File: config.mk
export PLATFORM = ihp-sg13g2
export DESIGN_NAME = video_timing_gen
export DESIGN_NICKNAME = d
export VERILOG_FILES = /design/src/rtl/video_timing_pkg.sv /design/src/rtl/video_timing_gen_axis_timing_decode.sv /design/src/rtl/video_timing_gen.sv
export SDC_FILE = /design/constraint.sdc
export NUM_CORES = 1
export LEC_CHECK = 0
export BUFFER_PORTS_ARGS = -buffer_cell sg13g2_buf_2
export CAP_MARGIN = 10
export CORE_UTILIZATION = 50
export DETAILED_ROUTE_END_ITERATION = 10
export PLACE_DENSITY_LB_ADDON = 0.08
export SYNTH_ARGS = -nofsm -noshare
export SYNTH_HDL_FRONTEND = slang
export SYNTH_SLANG_ARGS = --single-unit
File: constraint.sdc
create_clock -name clk -period 1.3 [get_ports clk]
set_input_delay 0.195 -clock clk [delete_from_list [all_inputs] [get_ports clk]]
set_output_delay 0.195 -clock clk [all_outputs]
set_load 0.05 [all_outputs]
File: src/rtl/video_timing_pkg.sv
// ---------------------------------------------------------------------------
// video_timing_pkg
// Shared definitions for the raster timing controller:
//   - vtg_state_e : controller state (IDLE / RUN / DRAIN)
//   - DEF_*       : default 640x480@60 timing constants
//   - axis_total  : total length of one axis (active + porches + sync)
// ---------------------------------------------------------------------------
package video_timing_pkg;

    typedef enum logic [1:0] {
        ST_IDLE  = 2'd0,
        ST_RUN   = 2'd1,
        ST_DRAIN = 2'd2
    } vtg_state_e;

    localparam int unsigned DEF_H_ACTIVE = 32'd640;
    localparam int unsigned DEF_H_FP     = 32'd16;
    localparam int unsigned DEF_H_SYNC   = 32'd96;
    localparam int unsigned DEF_H_BP     = 32'd48;
    localparam int unsigned DEF_V_ACTIVE = 32'd480;
    localparam int unsigned DEF_V_FP     = 32'd10;
    localparam int unsigned DEF_V_SYNC   = 32'd2;
    localparam int unsigned DEF_V_BP     = 32'd33;

    // Total pixels (or lines) of one axis.
    function automatic int unsigned axis_total(
        input int unsigned active,
        input int unsigned fp,
        input int unsigned sync,
        input int unsigned bp
    );
        return active + fp + sync + bp;
    endfunction

endpackage

File: src/rtl/video_timing_gen_axis_timing_decode.sv
// ---------------------------------------------------------------------------
// axis_timing_decode
// One raster axis: position counter plus region decode. The region flags
// are decoded from the *next* count so the parent can register them in the
// same edge as the counter and keep every output aligned to one pixel.
// Ports:
//   clk, rstn     pixel clock, async active-low reset
//   i_clear       force the counter to 0 (takes priority over advance)
//   i_advance     step the counter, wrapping TOTAL-1 -> 0
//   o_cnt         current (registered) position
//   o_last        current position is TOTAL-1
//   o_nxt_active  next position lies in the active region
//   o_nxt_sync    next position lies in the sync region
//   o_nxt_zero    next position is 0
//   o_nxt_last    next position is TOTAL-1
// ---------------------------------------------------------------------------
module axis_timing_decode
    import video_timing_pkg::*;
#(
    parameter int unsigned ACTIVE = DEF_H_ACTIVE,
    parameter int unsigned FP     = DEF_H_FP,
    parameter int unsigned SYNC   = DEF_H_SYNC,
    parameter int unsigned BP     = DEF_H_BP,
    parameter int unsigned LEN    = $clog2(axis_total(ACTIVE, FP, SYNC, BP))
) (
    input  logic           clk,
    input  logic           rstn,
    input  logic           i_clear,
    input  logic           i_advance,
    output logic [LEN-1:0] o_cnt,
    output logic           o_last,
    output logic           o_nxt_active,
    output logic           o_nxt_sync,
    output logic           o_nxt_zero,
    output logic           o_nxt_last
);

    localparam int unsigned TOTAL = axis_total(ACTIVE, FP, SYNC, BP);

    localparam logic [LEN-1:0] C_ZERO      = LEN'(32'd0);
    localparam logic [LEN-1:0] C_ONE       = LEN'(32'd1);
    localparam logic [LEN-1:0] C_LAST      = LEN'(TOTAL - 32'd1);
    localparam logic [LEN-1:0] C_ACTIVE    = LEN'(ACTIVE);
    localparam logic [LEN-1:0] C_SYNC_BEG  = LEN'(ACTIVE + FP);
    localparam logic [LEN-1:0] C_SYNC_END  = LEN'(ACTIVE + FP + SYNC - 32'd1);

    logic [LEN-1:0] r_cnt;
    logic [LEN-1:0] w_next;

    // Next position: clear wins, otherwise step with wrap at the last position.
    always_comb begin
        w_next = r_cnt;
        if (i_clear) begin
            w_next = C_ZERO;
        end else if (i_advance) begin
            if (r_cnt == C_LAST) begin
                w_next = C_ZERO;
            end else begin
                w_next = r_cnt + C_ONE;
            end
        end else begin
            w_next = r_cnt;
        end
    end

    // Position register.
    always_ff @(posedge clk or negedge rstn) begin
        if (!rstn) begin
            r_cnt <= C_ZERO;
        end else begin
            r_cnt <= w_next;
        end
    end

    assign o_cnt        = r_cnt;
    assign o_last       = (r_cnt == C_LAST);
    assign o_nxt_active = (w_next < C_ACTIVE);
    assign o_nxt_sync   = (w_next >= C_SYNC_BEG) && (w_next <= C_SYNC_END);
    assign o_nxt_zero   = (w_next == C_ZERO);
    assign o_nxt_last   = (w_next == C_LAST);

endmodule

File: src/rtl/video_timing_gen.sv
// ---------------------------------------------------------------------------
// video_timing_gen
// Raster timing controller: sequences x/y through active, front porch, sync
// and back porch, with clean frame-boundary start/stop controlled by
// i_enable. All outputs are registered and describe the same pixel.
// Ports:
//   clk            pixel clock
//   rstn           asynchronous active-low reset
//   i_enable       run request, sampled every cycle
//   o_hsync        horizontal sync (HSYNC_POL when asserted)
//   o_vsync        vertical sync (VSYNC_POL when asserted)
//   o_de           data enable, active pixels only
//   o_x, o_y       current pixel coordinates
//   o_frame_start  pulse at (0,0)
//   o_frame_end    pulse at (H_TOTAL-1, V_TOTAL-1)
//   o_line_start   pulse at x = 0 while running
//   o_running      high in RUN or DRAIN
// ---------------------------------------------------------------------------
module video_timing_gen
    import video_timing_pkg::*;
#(
    parameter int unsigned H_ACTIVE  = DEF_H_ACTIVE,
    parameter int unsigned H_FP      = DEF_H_FP,
    parameter int unsigned H_SYNC    = DEF_H_SYNC,
    parameter int unsigned H_BP      = DEF_H_BP,
    parameter int unsigned V_ACTIVE  = DEF_V_ACTIVE,
    parameter int unsigned V_FP      = DEF_V_FP,
    parameter int unsigned V_SYNC    = DEF_V_SYNC,
    parameter int unsigned V_BP      = DEF_V_BP,
    parameter bit          HSYNC_POL = 1'b0,
    parameter bit          VSYNC_POL = 1'b0,
    parameter int unsigned HLEN      = $clog2(axis_total(H_ACTIVE, H_FP, H_SYNC, H_BP)),
    parameter int unsigned VLEN      = $clog2(axis_total(V_ACTIVE, V_FP, V_SYNC, V_BP))
) (
    input  logic            clk,
    input  logic            rstn,
    input  logic            i_enable,
    output logic            o_hsync,
    output logic            o_vsync,
    output logic            o_de,
    output logic [HLEN-1:0] o_x,
    output logic [VLEN-1:0] o_y,
    output logic            o_frame_start,
    output logic            o_frame_end,
    output logic            o_line_start,
    output logic            o_running
);

    generate
        if ((H_ACTIVE < 32'd1) || (H_FP < 32'd1) || (H_SYNC < 32'd1) || (H_BP < 32'd1) ||
            (V_ACTIVE < 32'd1) || (V_FP < 32'd1) || (V_SYNC < 32'd1) || (V_BP < 32'd1)) begin : g_bad_cfg
            $error("video_timing_gen: every active/porch/sync parameter must be >= 1");
        end
    endgenerate

    vtg_state_e r_state;
    vtg_state_e w_state_nxt;
    logic       w_run_nxt;
    logic       w_adv;
    logic       w_clr;

    logic r_hsync, r_vsync, r_de, r_frame_start, r_frame_end, r_line_start, r_running;

    logic w_h_last, w_h_nxt_active, w_h_nxt_sync, w_h_nxt_zero, w_h_nxt_last;
    logic w_v_last, w_v_nxt_active, w_v_nxt_sync, w_v_nxt_zero, w_v_nxt_last;
    logic w_frame_last;

    assign w_frame_last = w_h_last && w_v_last;

    // Controller next state; the raster only stops after its last pixel.
    always_comb begin
        w_state_nxt = ST_IDLE;
        w_run_nxt   = 1'b0;
        case (r_state)
            ST_IDLE: begin
                if (i_enable) begin
                    w_state_nxt = ST_RUN;
                    w_run_nxt   = 1'b1;
                end else begin
                    w_state_nxt = ST_IDLE;
                    w_run_nxt   = 1'b0;
                end
            end
            ST_RUN, ST_DRAIN: begin
                if (w_frame_last && !i_enable) begin
                    w_state_nxt = ST_IDLE;
                    w_run_nxt   = 1'b0;
                end else begin
                    w_state_nxt = i_enable ? ST_RUN : ST_DRAIN;
                    w_run_nxt   = 1'b1;
                end
            end
            default: begin
                w_state_nxt = ST_IDLE;
                w_run_nxt   = 1'b0;
            end
        endcase
        // Leaving IDLE shows pixel (0,0) first, so counters only step when
        // already running; every non-stepping cycle parks them at 0.
        w_adv = w_run_nxt && (r_state != ST_IDLE);
        w_clr = !w_adv;
    end

    axis_timing_decode #(
        .ACTIVE (H_ACTIVE),
        .FP     (H_FP),
        .SYNC   (H_SYNC),
        .BP     (H_BP),
        .LEN    (HLEN)
    ) u_h_axis (
        .clk          (clk),
        .rstn         (rstn),
        .i_clear      (w_clr),
        .i_advance    (w_adv),
        .o_cnt        (o_x),
        .o_last       (w_h_last),
        .o_nxt_active (w_h_nxt_active),
        .o_nxt_sync   (w_h_nxt_sync),
        .o_nxt_zero   (w_h_nxt_zero),
        .o_nxt_last   (w_h_nxt_last)
    );

    axis_timing_decode #(
        .ACTIVE (V_ACTIVE),
        .FP     (V_FP),
        .SYNC   (V_SYNC),
        .BP     (V_BP),
        .LEN    (VLEN)
    ) u_v_axis (
        .clk          (clk),
        .rstn         (rstn),
        .i_clear      (w_clr),
        .i_advance    (w_adv && w_h_last),
        .o_cnt        (o_y),
        .o_last       (w_v_last),
        .o_nxt_active (w_v_nxt_active),
        .o_nxt_sync   (w_v_nxt_sync),
        .o_nxt_zero   (w_v_nxt_zero),
        .o_nxt_last   (w_v_nxt_last)
    );

    // State register and registered outputs, decoded from next-pixel values.
    always_ff @(posedge clk or negedge rstn) begin
        if (!rstn) begin
            r_state       <= ST_IDLE;
            r_hsync       <= ~HSYNC_POL;
            r_vsync       <= ~VSYNC_POL;
            r_de          <= 1'b0;
            r_frame_start <= 1'b0;
            r_frame_end   <= 1'b0;
            r_line_start  <= 1'b0;
            r_running     <= 1'b0;
        end else begin
            r_state       <= w_state_nxt;
            r_hsync       <= (w_run_nxt && w_h_nxt_sync) ? HSYNC_POL : ~HSYNC_POL;
            r_vsync       <= (w_run_nxt && w_v_nxt_sync) ? VSYNC_POL : ~VSYNC_POL;
            r_de          <= w_run_nxt && w_h_nxt_active && w_v_nxt_active;
            r_frame_start <= w_run_nxt && w_h_nxt_zero && w_v_nxt_zero;
            r_frame_end   <= w_run_nxt && w_h_nxt_last && w_v_nxt_last;
            r_line_start  <= w_run_nxt && w_h_nxt_zero;
            r_running     <= w_run_nxt;
        end
    end

    assign o_hsync       = r_hsync;
    assign o_vsync       = r_vsync;
    assign o_de          = r_de;
    assign o_frame_start = r_frame_start;
    assign o_frame_end   = r_frame_end;
    assign o_line_start  = r_line_start;
    assign o_running     = r_running;

endmodule
==> impl_summary.md, run 1 <==
Drt
The count of vias placed by the detailed router is between 1,500 and 2,000. The Metal3 routed wirelength is 2620 µm. For this run, design rule violations remaining after detail routing come to 0. The number of vias per cell after detailed routing is 5.79. The Metal2 wire length is 3580 µm. The violation count after the first detailed-route iteration is between 100 and 150. The number of nets still failing antenna checks after routing is 0. The first-pass iteration count of the detailed router is 4. Dividing the detail-routed wire length by the instance count gives 23.5 µm. The amount of wire on Metal4 after detailed routing is 586 µm.

The uppermost layer routed is Metal4. The routed wire length is 6780 µm.

Floorplanning
The y dimension of the die is 111 µm. The starting density of the core is 53.1%. The standard-cell row count is 19. The flow inserted 0 tap cells. The floorplan step set the die width to 111 µm.

The total I/O pin count is 30. The die covers 12,200 µm². The core area is about 5400 µm².

Critical path
The endpoint identified for the worst register-to-register timing path is o_frame_end$_DFF_PN0_. The start of the worst register-to-register path is r_state[1]$_DFF_PN0_. The kind of start point of the critical path is a flip-flop. The setup slack on the worst flop-to-flop path is -0.15 ns. The largest fanout of any net on the critical path is 3. In this design, the stage delay of the slowest critical-path cell is 0.26 ns. At the worst endpoint, the required time is 1.39 ns.

The number of cells on the worst reg-to-reg path is 6. The cell type of the slowest stage on the worst timing path is sg13g2_nand4_1. STA classifies the critical path endpoint as a flip-flop. The critical path is of the flip-flop to flip-flop type. The critical path goes through xor2_1 > nand4_1 > or3_1 > and2_1 > or4_1 > nor4_2. The arrival time of the worst setup path is 1.54 ns.

Finish
The repair_antennas step left the layout with diodes totalling 0. The net count reported at finish is approximately 290. The number of inserted filler cells in the final layout is 270. The share of cells above drive strength 1 is 34.6%.

For this run, the share of the core covered by cells in the final layout is 75.4%. Relative to the synthesized area, the layout overhead comes to 41.9%. The area taken by flip-flops and latches is 1460 µm².

The library cells used most frequently in the layout, excluding fill and tap cells, are sg13g2_buf_1 (64), sg13g2_buf_2 (41), sg13g2_dfrbpq_2 (22), sg13g2_nor2_1 (18). Summing all multi-input logic gate instances after layout gives 1450 µm². The leading cell type in the layout, fill and taps excluded is sg13g2_buf_1.

Run
Across the run, the number of max-cap violations was 0.

Power
The total power draw is about 2.2 mW. The static leakage is just over 100 nW. VDD sags by at most around 12 mV. The power per standard cell area is between 500 and 600 nW/µm².

Timing
Setup repair after global routing could not meet its margin everywhere. The final number of max-transition violations is 0. The final hold violation count is 0.

The normalized max-slew margin is 90.1%. The setup violation total in the final timing report is 7. Dividing the final minimum period by the clock period gives 112%. The max-fanout violation count is 0. The post-route worst setup slack is -0.151 ns. The achievable clock frequency is 689 MHz. After layout, the minimum clock period comes to around 1.5 ns.

Adding up every negative setup slack in the final design gives -0.559 ns. The transition at the pin with the smallest max-transition slack is 0.249 ns. For the final database, setup skew stands at 0.00498 ns.

Global routing
The total overflow left after global routing is 0. The largest net degree at the start of global routing is 9. Across every metal layer, demand over resource in global routing totals 7.27%. The first global-routing pass estimated 9760 µm of wire. The number of antenna violations at the first check in global routing is 0. The via count of the first global-routing pass was 1,602.

CTS
TritonCTS built the clock tree. Counting every sink on the clock net gives 29. The insertion delay to the later sink of the worst-skew pair is 0.22 ns. CTS built an H-tree with a depth of 3. The clock-pin slew of the registers on the worst-case setup and hold paths is 0.04 ns. The number of buffers between clock root and the deepest sink is 2. The cell sitting at the root of the clock tree is a sg13g2_buf_4. The number of buffers inserted for hold repair after clock tree synthesis is 0. The number of buffers added by the clock tree synthesis step is 9.

Synth
The post-synth net total is 176. Yosys attributes the largest share of cell area to sg13g2_dfrbpq_1 (50%), sg13g2_nor2_1 (4.6%), sg13g2_xnor2_1 (4.6%). The count of different cell masters after synthesis is 29. The dominant register cell in the synthesized netlist is sg13g2_dfrbpq_1. sg13g2_dfrbpq_1 takes more of the synthesized area than any other cell. The post-synthesis instance area is roughly 2900 µm². Sequential elements use between 40% and 50% of the synthesized area. The number of warnings printed during yosys synthesis is 1. The count of mapped cells out of synthesis is approximately 170. The area fraction of the dominant cell type after synthesis is 49.7%. The flip-flop and latch count after synthesis is 29. The mean instance size in the synthesized netlist is 16.5 µm².

Placement
The count of buffers from port buffering is 29. At the placement stage, the worst setup path has a slack of -0.0507 ns. The half-perimeter wire length after placement is 4670 µm.

The final weighted congestion in routability-driven placement is 0.472.

Outcome
The checks that failed: negative setup slack. The run finished, with violations left.

Hold path
The endpoint with the worst hold slack is r_state[0]$_DFF_PN0_. Along the worst hold path, the cell count comes to 3. The worst hold path startpoint is i_enable. The min-delay analysis places its worst path in the category primary input to flip-flop.
==> routing by layer <==
metal   vias to the layer above  GRT usage (%)
Metal1                      859              -
Metal2                      738           19.8
Metal3                       77           10.3
Metal4                        0          0.197
Metal5                        -              0
==> cells in the mapped netlist (2+ instances only) <==
library cell     count
sg13g2_xnor2_1       9
sg13g2_and2_1        6
sg13g2_or4_1         2
sg13g2_nor2_1       18
sg13g2_dfrbpq_1     29
sg13g2_nand3_1       5
sg13g2_nor4_1        8
sg13g2_and3_2        2
sg13g2_or3_1         5
sg13g2_a21o_1        5
sg13g2_buf_1         3
sg13g2_or2_1         2
sg13g2_a21oi_1       7
sg13g2_nand4_1       8
sg13g2_o21ai_1       6
sg13g2_inv_1        13
sg13g2_nand3b_1      5
sg13g2_nor3_2        2
sg13g2_xor2_1        4
sg13g2_nand2_1      14
sg13g2_nor3_1        9
sg13g2_nand2b_1      3
sg13g2_nor4_2        2
==> per-stage QoR <==
| step | hold slack, ns | instance area [µm²] | instances |
|---|---|---|---|
| floorplan | 0.292 | 2930 | 173 |
| global placement | 0.277 | 3530 | 248 |
| detailed placement | 0.283 | 3530 | 248 |
| CTS | 0.153 | 3770 | 271 |
| global route | 0.148 | 4060 | 289 |
| finish | 0.161 | 4060 | 289 |
==> registers in the layout (all words and copies together), names as in the netlist <==
register,count
u_h_axis.o_cnt,10
u_v_axis.o_cnt,10
r_state,2
o_de,1
o_frame_end,1
o_frame_start,1
o_hsync,1
o_line_start,1
o_running,1
o_vsync,1
==> repair_timing <==
action | 4_1_cts | 5_1_grt
setup buffers | 9 | 18
resized for setup | 2 | 29
gates cloned | 0 | 0
pin swaps | 6 | 20
setup endpoints to repair | 2 | 14
==> worst max path at each step <==
| stage | from | to | slack (ns) | depth (start not counted) |
|---|---|---|---|---|
| 6_report | r_state[1]$_DFF_PN0_ | o_frame_end$_DFF_PN0_ | -0.15 | 6 |
| 5_1_grt | u_v_axis.o_cnt[2]$_DFF_PN0_ | o_frame_start$_DFF_PN0_ | -0.23 | 7 |
| 4_1_cts | u_h_axis.o_cnt[8]$_DFF_PN0_ | o_frame_start$_DFF_PN0_ | 0.002 | 7 |
| 3_5_place_dp | r_state[1]$_DFF_PN0_ | o_frame_start$_DFF_PN0_ | -0.05 | 7 |
| 3_3_place_gp | r_state[0]$_DFF_PN0_ | o_frame_start$_DFF_PN0_ | -0.01 | 7 |
| 2_1_floorplan | u_h_axis.o_cnt[0]$_DFF_PN0_ | o_frame_start$_DFF_PN0_ | -0.03 | 8 |
==> worst max-delay path: cells and delay by family (launching register included) <==
family	cells	cell delay (ns)
xor+xnor	1	0.16
simple gates	5	0.97
flops	1	0.19
==> kinds of logic after synthesis <==
| family | Yosys count | synth area share (%) |
|---|---|---|
| buf+inv | 18 | 4.06 |
| flops | 29 | 49.7 |
| compound gates | 19 | 6.86 |
| xor+xnor | 13 | 6.60 |
| simple gates | 93 | 32.1 |
| mux | 1 | 0.635 |
==> area by class of cell <==
class / count / area share, %
flip-flops and latches: 29 / 36.0
multi-input cells: 126 / 35.8
repair buffers: 107 / 22.4
clock buffers: 11 / 3.58
inverters: 13 / 1.83
clock inverters: 3 / 0.403
==> report_power, final <==
part           total [mW]  switching, mW  internal (mW)
Sequential           1.31         0.0249           1.29
Combinational       0.352          0.217          0.135
Clock               0.495          0.218          0.277
Total                2.16          0.460           1.70
Power figures use the tool's default switching activity.
==> run 2, diff against run 1 <==
- CORE_UTILIZATION: 50 -> 56
- clock period: 1.3 -> 1.6 ns (I/O delays scaled with it)
==> run 2 against run 1 <==
The run now ends clean; global-route usage fell by 0.13 points; wire length decreased by 20%; fmax decreased by 4.0%; first-iteration DRC count down 47%; setup slack improved by 0.24 ns; cell count is 21% lower; clock skew down 0.00086 ns; register-to-register slack gained 0.24 ns; worst hold slack improved by 0.065 ns; sequential cell count stayed put; critical path type unchanged; critical endpoint unchanged.
==> impl_summary.md, run 2 (synthesis results as in run 1) <==
Drt
The first-pass iteration count of the detailed router came to 4 (unchanged). The total DRC errors in the routed layout is 0 (unchanged). The routed wire length is 5400 µm (-20%). The violation count after the first detailed-route iteration is 75 (-47%). The number of vias per cell after detailed routing is 6.21 (+7.1%). The number of nets still failing antenna checks after routing was 0 (unchanged).

The count of vias placed by the detailed router is 1,415 (-15%). The routed wire length per instance is 23.7 µm (+0.94%).

Timing
Setup repair after global routing left no endpoint under its margin. The sum of negative setup slack is 0 ns (+0.559 ns). The minimum clock period after layout is 1.51 ns (+0.0604 ns).

The normalized max-slew margin is 89.6% (-0.50 points). The transition at the pin with the smallest max-transition slack was 0.262 ns (+0.0124 ns). The maximum clock skew at final layout is 0.00411 ns (-0.000864 ns). The worst hold margin is 0.226 ns (+0.0648 ns). The setup violation total in the final timing report came to 0 (-7). The final hold violation count came to 0 (unchanged). The achievable clock frequency came to 662 MHz (-4.0%).

The final number of max-transition violations is 0 (unchanged). The post-route worst setup slack is 0.0885 ns (+0.240 ns). The max-fanout violation count was 0 (unchanged). The period utilization is 94.5% (-17 points).

Floorplanning
The die outline width came to 106 µm (-3.8%). The y dimension of the die was 106 µm (-3.8%). The overall die area is 11,300 µm² (-7.4%). The starting density of the core is 59.1% (+6.0 points). The total I/O pin count came to 30 (unchanged). The standard-cell row count is 18 (-1). The core area is 4830 µm² (-10%). The tap cell instance count came to 0 (unchanged).

Finish
The count of inserted antenna diode cells is 0 (unchanged). In the layout the commonest cells are sg13g2_buf_2 (31), sg13g2_dfrbpq_1 (29), sg13g2_nor2_1 (18), sg13g2_buf_1 (17), sg13g2_inv_1 (16). The share of cells above drive strength 1 is 20.6% (-14 points). The net count reported at finish is 230 (-20%). Leaving out fill and tap cells, the most frequent cell in the layout is sg13g2_buf_2. The area overhead of the layout relative to synthesis is 18.1%.

Critical path
The largest fanout of any net on the critical path is 8 (+5). The required time of the critical path came to 1.67 ns (+0.28 ns). The worst setup path is captured at a flip-flop. STA classifies the critical path startpoint as a flip-flop. The type of the worst setup path is flip-flop to flip-flop.

The arrival time of the worst setup path is 1.58 ns (+0.04 ns).

CTS
The total number of H-tree levels came to 3 (unchanged). In this run the clock root is driven by a sg13g2_buf_4. The insertion delay to the later sink of the worst-skew pair is 0.22 ns (about the same). The number of buffers added by the clock tree synthesis step is 9 (unchanged). The clock-pin slew of the registers on the worst-case setup and hold paths is 0.04 ns (about the same). The number of buffers between clock root and the deepest sink is 2 (unchanged). The CTS tree is built.

The number of sinks handled by clock tree synthesis came to 29 (unchanged).

Power
The power per standard cell area is 491 nW/µm² (-7.7%). The static leakage is 107 nW (+4.3%). The peak supply drop is 3.77 mV (-67%).

Global routing
The number of antenna violations at the first check in global routing came to 0 (unchanged). The wire length of the first global-routing pass is 8630 µm (-12%). The global route total overflow was 0 (unchanged). The largest net degree at the start of global routing is 9 (unchanged). The via count of the first global-routing pass is 1,450 (-9.5%).

The all-layer global routing usage is 7.14% (-0.13 points).

Outcome
The run finished with clean final reports.

Placement
The half-perimeter wire length after placement is 4140 µm (-11%). The final weighted congestion in routability-driven placement is 0.471 (-0.30%). The count of buffers from port buffering is 29 (unchanged). The post-placement worst setup slack is 0.0982 ns (+0.149 ns).

Run
The number of maximum-capacitance violations is 0 (unchanged).

Hold path
The min-delay analysis places its worst path in the category primary input to flip-flop.
run 2: routing by layer:
| layer | global-route usage [%] | routed length, µm | up-vias |
|---|---|---|---|
| Metal5 | 0 | 0 | - |
| Metal3 | 11.1 | 2330 | 46 |
| Metal2 | 18.3 | 2840 | 634 |
| Metal1 | - | - | 735 |
| Metal4 | 0 | 232 | 0 |
run 2: area by class of cell:
class / instances / area [µm²]
Inverter: 13 / 70.8
Fill cell: 237 / 1460
Clock inverter: 3 / 16.3
Clock buffer: 9 / 131
Sequential cell: 29 / 1420
Timing Repair Buffer: 48 / 405
Multi-Input combinational cell: 126 / 1330
run 2: worst max-delay path: stages (launching register included):
cell             delay (ns)
sg13g2_dfrbpq_1        0.24
sg13g2_nor3_2          0.15
sg13g2_nand4_1         0.15
sg13g2_buf_2           0.14
sg13g2_buf_1           0.10
sg13g2_xnor2_1         0.10
sg13g2_and2_1          0.10
sg13g2_or4_1           0.23
sg13g2_nor4_1          0.15
run 2: worst paths after layout:
| check | from | end | slack (ns) | depth (start not counted) |
|---|---|---|---|---|
| min in group asynchronous | rstn | u_h_axis.o_cnt[3]$_DFF_PN0_ | 0.26 | 1 |
| min | i_enable | r_state[0]$_DFF_PN0_ | 0.23 | 3 |
| max in group asynchronous | rstn | u_h_axis.o_cnt[9]$_DFF_PN0_ | 1.05 | 2 |
| min reg2reg | u_h_axis.o_cnt[0]$_DFF_PN0_ | u_h_axis.o_cnt[0]$_DFF_PN0_ | 0.33 | 1 |
| max | u_h_axis.o_cnt[5]$_DFF_PN0_ | o_frame_end$_DFF_PN0_ | 0.09 | 8 |
| max reg2reg | u_h_axis.o_cnt[5]$_DFF_PN0_ | o_frame_end$_DFF_PN0_ | 0.09 | 8 |
run 2: what timing repair did:
action,4_1_cts,5_1_grt
endpoints found under the setup margin,0,3
resized for setup,0,1
hold buffers,0,0
setup buffers,0,2
run 2: per-stage QoR:
step	utilization, %	instance area (µm²)	power [mW]	std cells
final	69.8	3370	1.66	228
after global routing	69.8	3370	1.73	228
after floorplan	-	2860	1.21	173
after CTS	69.3	3350	1.67	226
after global placement	66.2	3200	1.28	214
after detailed placement	66.2	3200	1.29	214
run 2: power by group:
part,total [mW],switching [mW],internal [mW]
registers,1.06,0.0241,1.04
logic,0.215,0.150,0.0647
clock network,0.381,0.171,0.210
